[config.mk]
export PLATFORM = asap7
export DESIGN_NAME = pwm_pio_generator
export DESIGN_NICKNAME = d
export VERILOG_FILES = /design/src/rtl/pwm_pio_generator.sv
export SDC_FILE = /design/constraint.sdc
export NUM_CORES = 1
export LEC_CHECK = 0
export BUFFER_PORTS_ARGS = -buffer_cell BUFx2_ASAP7_75t_R
export CORE_MARGIN = 1
export CORE_UTILIZATION = 56
export CORNER = TC
export CTS_BUF_LIST = BUFx8_ASAP7_75t_R
export CTS_CLUSTER_DIAMETER = 25
export DETAILED_ROUTE_END_ITERATION = 16
export PLACE_DENSITY = 0.83
export SYNTH_ARGS = -nofsm -noshare
export SYNTH_HDL_FRONTEND = slang
export SYNTH_SLANG_ARGS = --single-unit
[constraint.sdc]
# times in ps, capacitances in fF
create_clock -name clk_clk -period 770 [get_ports clk_clk]
set_clock_uncertainty 15 [all_clocks]
set_input_delay 154 -clock clk_clk [delete_from_list [all_inputs] [get_ports clk_clk]]
set_output_delay 154 -clock clk_clk [all_outputs]
set_load 1 [all_outputs]
[src/rtl/pwm_pio_generator.sv]
// PWM generator driven by Nios PIO words: double-buffered period/duty shadows,
// immediate kill (stop bit0) and graceful stop at period end (stop bit1).
module pwm_pio_generator #(
  parameter int WIDTH      = 32,
  parameter int MIN_PERIOD = 2,
  parameter int CNT_W      = 16
) (
  input  logic             clk_clk,
  input  logic             reset_reset,
  input  logic [WIDTH-1:0] period_export,
  input  logic [WIDTH-1:0] duty_export,
  input  logic [31:0]      stop_export,
  output logic             pwm_out,
  output logic             period_start,
  output logic             running,
  output logic             cfg_err,
  output logic [CNT_W-1:0] period_count
);

  localparam logic [WIDTH-1:0] MinPer   = WIDTH'(MIN_PERIOD);
  localparam logic [WIDTH-1:0] OneW     = WIDTH'(1);
  localparam logic [CNT_W-1:0] OneC     = CNT_W'(1);

  typedef enum logic [1:0] {Idle, Run, Drain} stateT;

  stateT            state_q, state_d;
  logic [WIDTH-1:0] cnt_q, cnt_d;
  logic [WIDTH-1:0] perSh_q, perSh_d;
  logic [WIDTH-1:0] dutySh_q, dutySh_d;
  logic [CNT_W-1:0] periodCount_q, periodCount_d;
  logic             pwm_q, pwm_d;
  logic             start_q, start_d;
  logic             running_q, running_d;
  logic             cfgErr_q, cfgErr_d;

  logic killReq;
  logic drainReq;
  logic periodOk;
  logic lastClock;
  logic unusedStopBits;

  assign killReq        = stop_export[0];
  assign drainReq       = stop_export[1];
  assign periodOk       = period_export >= MinPer;
  assign lastClock      = cnt_q == (perSh_q - OneW);
  assign unusedStopBits = ^stop_export[31:2];

  always_ff @(posedge clk_clk) begin
    if (reset_reset) begin
      state_q       <= Idle;
      cnt_q         <= '0;
      perSh_q       <= '0;
      dutySh_q      <= '0;
      periodCount_q <= '0;
      pwm_q         <= 1'b0;
      start_q       <= 1'b0;
      running_q     <= 1'b0;
      cfgErr_q      <= 1'b0;
    end else begin
      state_q       <= state_d;
      cnt_q         <= cnt_d;
      perSh_q       <= perSh_d;
      dutySh_q      <= dutySh_d;
      periodCount_q <= periodCount_d;
      pwm_q         <= pwm_d;
      start_q       <= start_d;
      running_q     <= running_d;
      cfgErr_q      <= cfgErr_d;
    end
  end

  // Kill beats both the wrap and the graceful stop; shadows reload only on a RUN wrap.
  always_comb begin
    state_d       = state_q;
    cnt_d         = cnt_q;
    perSh_d       = perSh_q;
    dutySh_d      = dutySh_q;
    periodCount_d = periodCount_q;
    case (state_q)
      Idle: begin
        cnt_d = '0;
        if (!killReq && !drainReq && periodOk) begin
          state_d  = Run;
          perSh_d  = period_export;
          dutySh_d = duty_export;
        end
      end
      Run, Drain: begin
        if (killReq) begin
          state_d = Idle;
          cnt_d   = '0;
        end else if (lastClock) begin
          cnt_d         = '0;
          periodCount_d = periodCount_q + OneC;
          if (state_q == Drain) begin
            state_d = Idle;
          end else begin
            if (periodOk) begin
              perSh_d  = period_export;
              dutySh_d = duty_export;
            end
            if (drainReq) state_d = Drain;
          end
        end else begin
          cnt_d = cnt_q + OneW;
          if (state_q == Run && drainReq) state_d = Drain;
        end
      end
      default: begin
        state_d = Idle;
        cnt_d   = '0;
      end
    endcase
  end

  // Outputs are registered from the next-state values so they align with cnt.
  always_comb begin
    running_d = state_d != Idle;
    pwm_d     = running_d && (cnt_d < dutySh_d);
    start_d   = running_d && (cnt_d == '0);
    cfgErr_d  = (state_q == Idle) && (stop_export[1:0] == 2'b00) && !periodOk;
  end

  assign pwm_out      = pwm_q;
  assign period_start = start_q;
  assign running      = running_q;
  assign cfg_err      = cfgErr_q;
  assign period_count = periodCount_q;

endmodule
[asap7_excerpts/config.mk]
# From asap7/config.mk (excerpt)
# A value set with ?= is a default, which the design's own settings replace.
export DONT_USE_CELLS          = *x1p*_ASAP7* *xp*_ASAP7*
export DONT_USE_CELLS          += SDF* ICG*
export PLACE_DENSITY ?= 0.60
export MIN_ROUTING_LAYER       ?= M2
export MIN_CLK_ROUTING_LAYER   ?= M4
export MAX_ROUTING_LAYER       ?= M7
[asap7_excerpts/tech.lef]
# From asap7/lef/asap7_tech_1x_201209.lef (excerpt)
LAYER M1
  TYPE ROUTING ;
  DIRECTION VERTICAL ;
  PITCH 0.036 ;
  WIDTH 0.018 ;
END M1
LAYER M2
  TYPE ROUTING ;
  DIRECTION HORIZONTAL ;
  WIDTH 0.018 ;
  PITCH 0.045 0.036 ;
END M2
LAYER M3
  TYPE ROUTING ;
  DIRECTION VERTICAL ;
  PITCH 0.036 ;
  WIDTH 0.018 ;
END M3
LAYER M4
  TYPE ROUTING ;
  DIRECTION HORIZONTAL ;
  PITCH 0.048 ;
  WIDTH 0.024 ;
END M4
LAYER M5
  TYPE ROUTING ;
  DIRECTION VERTICAL ;
  PITCH 0.048 ;
  WIDTH 0.024 ;
END M5
LAYER M6
  TYPE ROUTING ;
  DIRECTION HORIZONTAL ;
  PITCH 0.064 ;
  WIDTH 0.032 ;
END M6
LAYER M7
  TYPE ROUTING ;
  DIRECTION VERTICAL ;
  PITCH 0.064 ;
  WIDTH 0.032 ;
  TYPE ROUTING ;
  DIRECTION VERTICAL ;
END M7
# From asap7/lef/asap7sc7p5t_28_R_1x_220121a.lef (excerpt)
SITE asap7sc7p5t
  CLASS CORE ;
  SIZE 0.054 BY 0.270 ;
END asap7sc7p5t
[asap7_excerpts/setRC.tcl]
# From asap7/setRC.tcl (excerpt)
# kohm/um and fF/um, for estimates until the routed wires are extracted.
set_layer_rc -layer M2 -resistance 4.62311E-02 -capacitance 1.84542E-01
set_layer_rc -layer M3 -resistance 3.63251E-02 -capacitance 1.53955E-01
set_layer_rc -layer M4 -resistance 2.03083E-02 -capacitance 1.89434E-01
set_layer_rc -layer M5 -resistance 1.93005E-02 -capacitance 1.71593E-01
set_layer_rc -layer M6 -resistance 1.18619E-02 -capacitance 1.76146E-01
set_layer_rc -layer M7 -resistance 1.25311E-02 -capacitance 1.47030E-01
set_wire_rc -signal -resistance 3.23151E-02 -capacitance 1.73323E-01
set_wire_rc -clock -resistance 5.13971E-02 -capacitance 1.44549E-01
[asap7_excerpts/cells.lib]
/* Parts of the Liberty data used for synthesis and timing (excerpt, values as in the source). It
   holds, for a selection of cell families, the type with the most instances after synthesis. Some
   cells of the worst setup path after layout are included. Delay tables are given for some arcs of
   that path, cut to the rows and columns near its slews and loads. Where several tables fit an
   arc's edges, the slowest sets its delay; tables that set no delay on this path are left out. All
   files have the units and conditions of the first. Everything else is left out. */
/* asap7/lib/NLDM/asap7sc7p5t_INVBUF_RVT_TT_nldm_220122.lib.gz */
library (asap7sc7p5t_INVBUF_RVT_TT_nldm_211120) {
  delay_model : table_lookup;
  capacitive_load_unit (1,ff);
  leakage_power_unit : "1pW";
  time_unit : "1ps";
  voltage_unit : "1V";
  nom_temperature : 25;
  nom_voltage : 0.7;
  operating_conditions (PVT_0P7V_25C) {
    process : 1;
    temperature : 25;
    voltage : 0.7;
  }
  lu_table_template (delay_template_7x7_x1) {
    variable_1 : input_net_transition;
    variable_2 : total_output_net_capacitance;
  }
  cell (BUFx3_ASAP7_75t_R) {
    area : 0.08748;
    pin (Y) {
      direction : output;
      function : "A";
      timing () {
        related_pin : "A";
        timing_sense : positive_unate;
        timing_type : combinational;
        cell_rise (delay_template_7x7_x1) {
          index_1 ("40, 80");
          index_2 ("5.76, 11.52");
          values ( \
            "32.3295, 40.228", \
            "39.5581, 47.4627" \
          );
        }
      }
    }
    pin (A) {
      direction : input;
      capacitance : 0.62959;
      rise_capacitance : 0.62959;
      fall_capacitance : 0.629566;
    }
  }
  cell (INVx1_ASAP7_75t_R) {
    area : 0.04374;
    leakage_power () {
      value : 51.1588;
    }
    pin (Y) {
      direction : output;
      function : "!A";
    }
    pin (A) {
      direction : input;
      capacitance : 0.619928;
      rise_capacitance : 0.619928;
      fall_capacitance : 0.619647;
    }
  }
}
/* asap7/lib/NLDM/asap7sc7p5t_SEQ_RVT_TT_nldm_220123.lib */
library (asap7sc7p5t_SEQ_RVT_TT_nldm_220123) {
  lu_table_template (delay_template_7x7) {
    variable_1 : input_net_transition;
    variable_2 : total_output_net_capacitance;
  }
  cell (DFFHQNx1_ASAP7_75t_R) {
    area : 0.2916;
    leakage_power () {
      value : 229.737;
    }
    pin (QN) {
      direction : output;
      function : "IQN";
      timing () {
        related_pin : "CLK";
        timing_sense : non_unate;
        timing_type : rising_edge;
        cell_rise (delay_template_7x7) {
          index_1 ("10, 20, 40");
          index_2 ("2.88, 5.76");
          values ( \
            "61.4278, 74.7336", \
            "64.6866, 77.9935", \
            "70.0953, 83.3979" \
          );
        }
      }
    }
    pin (CLK) {
      direction : input;
      capacitance : 0.474736;
      rise_capacitance : 0.474467;
      fall_capacitance : 0.474736;
    }
    pin (D) {
      direction : input;
      capacitance : 0.558822;
      rise_capacitance : 0.558822;
      fall_capacitance : 0.555706;
    }
    ff (IQN,IQNN) {
      clocked_on : "CLK";
      next_state : "!D";
    }
  }
}
/* asap7/lib/NLDM/asap7sc7p5t_SIMPLE_RVT_TT_nldm_211120.lib.gz */
library (asap7sc7p5t_SIMPLE_RVT_TT_nldm_211120) {
  lu_table_template (delay_template_7x7_x1) {
    variable_1 : input_net_transition;
    variable_2 : total_output_net_capacitance;
  }
  cell (AND3x1_ASAP7_75t_R) {
    area : 0.08748;
    leakage_power () {
      value : 100.76;
    }
    pin (Y) {
      direction : output;
      function : "(A * B * C)";
    }
    pin (A) {
      direction : input;
      capacitance : 0.589755;
      rise_capacitance : 0.589102;
      fall_capacitance : 0.589755;
    }
    pin (B) {
      direction : input;
      capacitance : 0.553015;
      rise_capacitance : 0.553015;
      fall_capacitance : 0.541101;
    }
    pin (C) {
      direction : input;
      capacitance : 0.55229;
      rise_capacitance : 0.55229;
      fall_capacitance : 0.539277;
    }
  }
  cell (AND4x1_ASAP7_75t_R) {
    area : 0.10206;
    pin (Y) {
      direction : output;
      function : "(A * B * C * D)";
      timing () {
        related_pin : "C";
        timing_sense : positive_unate;
        timing_type : combinational;
        cell_rise (delay_template_7x7_x1) {
          index_1 ("40, 80");
          index_2 ("5.76, 11.52");
          values ( \
            "58.8373, 81.9957", \
            "64.4859, 87.8195" \
          );
        }
      }
    }
    pin (A) {
      direction : input;
      capacitance : 0.59462;
      rise_capacitance : 0.593463;
      fall_capacitance : 0.59462;
    }
    pin (B) {
      direction : input;
      capacitance : 0.552521;
      rise_capacitance : 0.552521;
      fall_capacitance : 0.541169;
    }
    pin (C) {
      direction : input;
      capacitance : 0.549304;
      rise_capacitance : 0.549304;
      fall_capacitance : 0.53609;
    }
    pin (D) {
      direction : input;
      capacitance : 0.567779;
      rise_capacitance : 0.567779;
      fall_capacitance : 0.554802;
    }
  }
  cell (NAND2x1_ASAP7_75t_R) {
    area : 0.08748;
    leakage_power () {
      value : 91.2355;
    }
    pin (Y) {
      direction : output;
      function : "(!A) + (!B)";
    }
    pin (A) {
      direction : input;
      capacitance : 0.990183;
      rise_capacitance : 0.990183;
      fall_capacitance : 0.953971;
    }
    pin (B) {
      direction : input;
      capacitance : 0.990331;
      rise_capacitance : 0.988843;
      fall_capacitance : 0.990331;
    }
  }
  cell (OR2x2_ASAP7_75t_R) {
    area : 0.08748;
    pin (Y) {
      direction : output;
      function : "(A) + (B)";
      timing () {
        related_pin : "B";
        timing_sense : positive_unate;
        timing_type : combinational;
        cell_fall (delay_template_7x7_x1) {
          index_1 ("10, 20, 40");
          index_2 ("1.44, 2.88, 5.76, 11.52");
          values ( \
            "24.0987, 27.5225, 33.2169, 43.2571", \
            "27.3217, 30.7461, 36.4453, 46.491", \
            "33.2661, 36.7419, 42.4701, 52.54" \
          );
        }
      }
    }
    pin (A) {
      direction : input;
      capacitance : 0.506717;
      rise_capacitance : 0.495458;
      fall_capacitance : 0.506717;
    }
    pin (B) {
      direction : input;
      capacitance : 0.520764;
      rise_capacitance : 0.520764;
      fall_capacitance : 0.519559;
    }
  }
  cell (XOR2x2_ASAP7_75t_R) {
    area : 0.16038;
    pin (Y) {
      direction : output;
      function : "(A * !B) + (!A * B)";
      timing () {
        related_pin : "B";
        timing_sense : negative_unate;
        timing_type : combinational;
        when : "A";
        cell_fall (delay_template_7x7_x1) {
          index_1 ("20, 40, 80");
          index_2 ("1.44, 2.88");
          values ( \
            "29.9044, 32.8951", \
            "33.2331, 36.2239", \
            "37.781, 40.801" \
          );
        }
      }
    }
    pin (A) {
      direction : input;
      capacitance : 0.920837;
      rise_capacitance : 0.839147;
      fall_capacitance : 0.920837;
    }
    pin (B) {
      direction : input;
      capacitance : 0.972031;
      rise_capacitance : 0.972031;
      fall_capacitance : 0.964337;
    }
  }
}
# Yosys cells after proc, flatten, opt, wreduce, memory -nomap -nowiden
# Index checks and enable logic that the tools add are counted.
dict set report classes {
  n_addsub 3
  mul 0
  div_mod_pow 0
  order_cmp 2
  n_eq_ne 8
  n_shift 0
  n_mux 22
  n_bitwise 1
  n_reduce_logical 18
}
# op count
set ops {}
lappend ops {{32-bit 2-to-1 mux} 13}
lappend ops {{32-bit one-hot mux with 2 select lines} 2}
lappend ops {{32-bit by 1-bit adder with 32-bit output (second input constant)} 1}
lappend ops {{32-bit == test} 1}
lappend ops {{32-bit by 2-bit greater-or-equal comparator with 1-bit output (second input constant)} 1}
lappend ops {{32-bit zero test} 1}
lappend ops {{32-bit less-than comparator} 1}
lappend ops {{32-bit by 1-bit subtractor with 32-bit output (second input constant)} 1}
lappend ops {{16-bit by 1-bit adder with 16-bit output (second input constant)} 1}
lappend ops {{2-bit 2-to-1 mux} 6}
lappend ops {{2-bit inequality test (second input constant)} 5}
lappend ops {{1-bit logical AND} 7}
lappend ops {{6-bit AND reduction} 1}
lappend ops {{2-bit zero test} 2}
lappend ops {{2-bit one-hot mux with 2 select lines} 1}
lappend ops {{2-bit nonzero test} 2}
lappend ops {{1-bit zero test} 3}
lappend ops {{3-bit AND reduction} 1}
lappend ops {{2-bit by 1-bit == test with 1-bit output (second input constant)} 1}
lappend ops {{2-bit == test (second input constant)} 1}
lappend ops {{2-bit OR reduction} 1}
lappend ops {{1-bit inverter} 1}
dict set report totals {
  regBits 118
  latch_bits 0
  ram_bits 0
  mem_bits_ro 0
  input_bits 98
  out_inout_bits 20
  wordCells 63
  mem_count 0
}

# Depth between registers and ports, before layout
dict set report logic_depth {
  word_depth 8
  mapped_depth 19
  depth_no_buf 14
}

# Least setup slack after synthesis
# Ideal clock, no wire load.
dict set report synth_timing {
  path_type {register -> register}
  from {reg perSh_q[0]}
  to {reg periodCount_q[15], in the netlist period_count[15]}
  setup_time_ps 17.1
  t_arrival_ps 630.8
  required_ps 737.9
  path_slack_ps 107.1
  stages_incl_launch_ff 16
  path_buffers 1
  synth_period_minus_slack_ps 662.9
  cell_sequence {DFFHQNx1 AND4x1 BUFx2 AND3x1 XOR2x2 OR5x1 OR5x1 OR4x1 OR5x1 OR4x1 OR3x1 OR2x2 OR3x1 OR2x2 XNOR2x1 AND2x2}
}
dict set report synth_via {
  elab_chain_len 3
}
# item line_no
set synth_rtl {}
lappend synth_rtl {{from (decl)} 28} ;# logic [WIDTH-1:0] perSh_q, perSh_d;
lappend synth_rtl {{from (signal assigned)} 62} ;# perSh_q <= perSh_d;
lappend synth_rtl {{32-bit by 1-bit subtractor with 32-bit output} 45} ;# assign lastClock = cnt_q == (perSh_q - OneW);
lappend synth_rtl {{32-bit == test} 45}
lappend synth_rtl {{3-bit AND reduction (no line)} n/a}
lappend synth_rtl {{to (signal assigned)} 64} ;# periodCount_q <= periodCount_d;
lappend synth_rtl {{to (decl)} 30} ;# logic [CNT_W-1:0] periodCount_q, periodCount_d;
# No other way between the ends.
# A chain may end at the register's enable or synchronous reset.

# Worst setup path after layout
dict set report layout_timing {
  from {reg perSh_q[2]}
  to {reg periodCount_q[15], in the netlist period_count[15]}
}
# The elaborated chain is that of the path after synthesis.

# The excerpt's cells in the synthesized netlist
# cell count area_um2
set synth_cells_by_type {}
lappend synth_cells_by_type {DFFHQNx1 118 34.409}
lappend synth_cells_by_type {NAND2x1 80 6.998}
lappend synth_cells_by_type {AND3x1 68 5.949}
lappend synth_cells_by_type {INVx1 59 2.581}
lappend synth_cells_by_type {XOR2x2 42 6.736}
lappend synth_cells_by_type {OR2x2 28 2.449}
lappend synth_cells_by_type {AND4x1 23 2.347}
lappend synth_cells_by_type {{other types (30)} 453 49.485}
lappend synth_cells_by_type {{all cells} 871 110.954}

# Slew, load and delay along the final worst setup path
# Loads are pin plus wire capacitance. Wire resistance can move a delay away from a plain table lookup.
dict set report layout_path_start {
  path_type {register -> register}
  launch_clk_at_ps 61.0
}
# cell pins edges input_wire_delay_ps input_transition_ps fanout load_cap_fF cell_delay_ps t_out_ps
set layout_arcs {}
lappend layout_arcs {DFFHQNx1 CLK->QN rise->rise 0.0 14.4 4 3.39 65.1 126.1}
lappend layout_arcs {AND4x1 C->Y rise->rise 0.2 42.1 7 6.60 61.6 187.9}
lappend layout_arcs {AND4x2 A->Y rise->rise 1.5 67.8 7 6.32 61.8 251.2}
lappend layout_arcs {BUFx3 A->Y rise->rise 0.4 40.0 9 9.34 36.8 288.3}
lappend layout_arcs {AND3x1 C->Y rise->rise 1.0 33.4 2 2.04 34.5 323.8}
lappend layout_arcs {XOR2x2 B->Y rise->fall 0.1 25.3 1 0.64 29.1 353.0}
lappend layout_arcs {OR5x1 A->Y fall->fall 0.0 9.1 2 1.65 43.0 396.1}
lappend layout_arcs {OR4x1 C->Y fall->fall 0.2 23.4 6 4.71 56.8 453.0}
lappend layout_arcs {OR5x1 D->Y fall->fall 1.3 43.7 5 3.69 66.9 521.2}
lappend layout_arcs {OR4x1 C->Y fall->fall 0.5 38.5 6 5.19 61.9 583.5}
lappend layout_arcs {OR3x1 B->Y fall->fall 0.5 46.1 3 2.30 43.6 627.7}
lappend layout_arcs {OR2x2 B->Y fall->fall 0.1 23.6 4 3.18 32.3 660.1}
lappend layout_arcs {OR3x1 C->Y fall->fall 0.3 17.6 3 2.31 37.7 698.1}
lappend layout_arcs {OR2x2 B->Y fall->fall 0.2 23.5 2 2.18 30.1 728.5}
lappend layout_arcs {XNOR2x1 B->Y fall->rise 0.1 14.2 1 0.56 11.9 740.5}
lappend layout_arcs {AND2x2 B->Y rise->rise 0.0 15.2 1 0.62 20.6 761.1}
dict set report layout_capture {
  t_arrival_ps 761.1
  required_ps 804.0
  path_slack_ps 42.9
}

==> metrics.md <==
| Metric | Value |
|---|---|
| Outcome | `finished, final reports clean` |
| Syn avg cell area | `0.127 um2` |
| Clock Root Buffer | `BUFx8` |
| Vias/cell | `7.48` |
| Share of cells above drive strength 1 | `40.8%` |
| Global-route wire length before repair | `3.46 mm` |
| Post-synthesis compound-gate area fraction | `17.9%` |
| Initial DRC Count | `217` |
| Flops & latches, synth | `118` |
| Reg power frac | `42.8%` |
| TNS Setup | `0 ps` |
| Seq/Total Area, Yosys | `31.0%` |
| Critical Path End Type | `register` |
| Die area | `258 um2` |
| Filler cells | `1033` |
| Initial Util | `57.4%` |
| R2r setup slk | `43 ps` |
| Sequential cell area | `34.4 um2` |
| Total CTS buffers | `17` |
| RD Place Congestion | `0.552` |
| Inserted Diodes | `0` |
| Multi-input gate area | `70.5 um2` |
| Post-placement cell count | `1031` |
| Row Count | `51` |
| Vias in the first global route | `7584` |
| Total track usage | `10.1%` |
| Critical Path Source Type | `register` |
| DRC viols | `0` |
| HPWL reported at the end of detailed placement | `1.61 mm` |
| CP arrival | `761 ps` |
| Synth unique cells | `37` |
| Drt first pass iters | `4` |
| R2R Path Start | `perSh_q[2]` |
| Synth Warn # | `1` |
| Xor/xnor share of the synthesized area | `12.4%` |
| Slew Viols, Final | `0` |
| Maximum root-to-sink buffer count | `2` |
| Setup bufs post-CTS | `0` |
| CP Launch Point | `perSh_q[2]` |
| RSZ-0062 raised after global routing | `false` |
| Final setup vio count | `0` |
| Later-pin clock latency in the skew report | `62 ps` |
| Critical Path RT | `804 ps` |
| CTS tree | `built` |
| Total detailed-routing wirelength | `2.14 mm` |
| Nets | `1046` |
| Final hold vios | `0` |
| Die width | `16.1 um` |
| Syn_nets | `969` |
| Resize count post-CTS | `0` |
| Post-place setup slack | `45.7 ps` |
| Die height | `16.1 um` |
| Tmin final | `727 ps` |
| Post-Syn Instances | `871` |
| Hold_buf cts | `0` |
| WS Path Type | `register to register` |
| R2R depth | `15` |
| IO buf count | `87` |
| Simple-gate portion of the synthesized area | `32.7%` |
| Logic pwr share | `22.1%` |
| Worst Setup EP | `period_count[15]` |
| Critical Path, Cell by Cell | `AND4x1 -> AND4x2 -> BUFx3 -> AND3x1 -> XOR2x2 -> OR5x1 -> OR4x1 -> OR5x1 -> OR4x1 -> OR3x1 -> OR2x2 -> OR3x1 -> OR2x2 -> XNOR2x1 -> AND2x2` |
| Post-route ant nets | `0` |
| Tightest Hold Check Type | `register to register` |
| Largest net degree at the start of global routing | `79` |
| Clk pwr share | `35.1%` |
| Slew @ Worst Pin | `182 ps` |
| Peak VDD IR | `1.18 mV` |
| Net Switching | `123 uW` |
| Total gr overflow | `0` |
| Setup ws final | `42.9 ps` |
| Htree depth | `4` |
| Adder-cell share of the synthesized area | `0.591%` |
| Mapped cell area | `111 um2` |
| Maxcap violations | `0` |
| Top FF cell, synth | `DFFHQNx1` |
| Rel. slew slack | `43.1%` |
| IO Pins | `118` |
| Max incr delay on CP | `67 ps` |
| Pwr dens | `3770 nW/um2` |
| Fin cells | `1060` |
| Worst Path Max Fanout | `9` |
| Leakage | `0.111 uW` |
| Net Sw Frac | `26.6%` |
| Reg-to-Reg End | `period_count[15]` |
| CTS clk-pin slew, worst paths | `14 ps` |
| Layout area overhead | `10.5%` |
| Final worst-path cycle share | `94.4%` |
| FFs w/ async S/R, synth | `0%` |
| TritonCTS Sinks | `118` |
| Pint | `339 uW` |
| Slowest stage cell, crit path | `OR5x1` |
| Via count | `7931` |
| Drt wl/cell | `2.02 um` |
| F_max | `1380 MHz` |
| Core Area | `193 um2` |
| Main combinational cell family by area after synthesis | `simple AND/OR/NAND/NOR gates` |
-- how the worst min path moves through the flow --
stage	slack, ps	cells past startpoint	end	from
floorplan	50	2	dutySh_q[20]	dutySh_q[20]
global placement	53	2	dutySh_q[20]	dutySh_q[20]
detailed placement	54	2	dutySh_q[8]	dutySh_q[8]
CTS	54	2	dutySh_q[8]	dutySh_q[8]
global route	56	2	dutySh_q[21]	dutySh_q[21]
finish	54	2	dutySh_q[20]	dutySh_q[20]
-- routing by layer --
layer	global-route usage (%)	wire length, um	vias to the layer above
M1	-	-	3214
M2	21.5	800	4225
M3	21.1	1080	405
M4	2.53	166	87
M5	3.74	93	0
M6	0	0	0
M7	0	0	-
-- sequential cells by signal, indices dropped and copies added, names as in the netlist --
signal,count
cfg_err,1
cnt_q,32
dutySh_q,32
perSh_q,32
period_count,16
period_start,1
pwm_out,1
running,1
state_q,2
-- critical path, delay by kind of cell, from the launching register on --
kind	cells	cell delay (ps)
AND/OR/NAND/NOR	12	551
flip-flops	1	65
XOR/XNOR	2	41
buffers and inverters	1	37
-- cell usage after synthesis, types with 25 or more instances --
| library cell | number | area [um2] |
|---|---|---|
| DFFHQNx1 | 118 | 34.4 |
| NAND2x1 | 80 | 7.00 |
| AND3x1 | 68 | 5.95 |
| AND2x2 | 60 | 5.25 |
| INVx1 | 59 | 2.58 |
| OA211x2 | 52 | 6.07 |
| NOR2x1 | 48 | 4.20 |
| BUFx2 | 43 | 3.13 |
| XNOR2x2 | 43 | 6.90 |
| XOR2x2 | 42 | 6.74 |
| AO21x1 | 39 | 3.41 |
| OR2x2 | 28 | 2.45 |
| OR3x1 | 25 | 2.19 |
-- power by group through the flow --
stage / registers [uW] / logic, uW / clock network [uW]
floorplan: 202 / 87.5 / 0
global placement: 203 / 100 / 0
detailed placement: 203 / 101 / 0
CTS: 198 / 102 / 163
global route: 198 / 106 / 169
finish: 198 / 102 / 162
-- layout make-up --
class	count	area share, %
Multi-Input combinational cell	649	57.5
Sequential cell	118	28.1
Timing Repair Buffer	103	6.50
Clock buffer	21	3.00
Tap cell	102	2.43
Inverter	59	2.12
Clock inverter	8	0.357
-- through the flow --
stage	instance area [um2]	hold WS, ps	util, %	power, uW
floorplan	111	50.0	-	289
global placement	118	53.0	61.3	303
detailed placement	118	53.6	61.3	304
CTS	123	54.2	63.4	462
global route	123	56.0	63.4	473
finish	123	54.3	63.4	462
-- cell families after synthesis --
group,after synthesis
flip-flops,118
AO/OA/AOI/OAI,171
AND/OR/NAND/NOR,387
buffers and inverters,104
XOR/XNOR,86
adder cells (fa/ha/maj),5
-- layout by cell type (no fill, tap or decap), types with 12 or more instances in the layout --
cell and instances:
AO21x1 39, AOI21x1 12, OR5x1 12, OR2x2 28, AND4x1 23, BUFx3 12, BUFx2 87, XNOR2x2 43
OR4x1 15, NAND2x1 80, AND2x2 60, AND5x1 14, BUFx8 21, INVx1 62, OA21x2 16, DFFHQNx1 118
XOR2x2 42, OR3x1 25, NOR2x1 48, AND3x1 68, OA211x2 52, OAI21x1 18
Power figures use the tool's default switching activity.
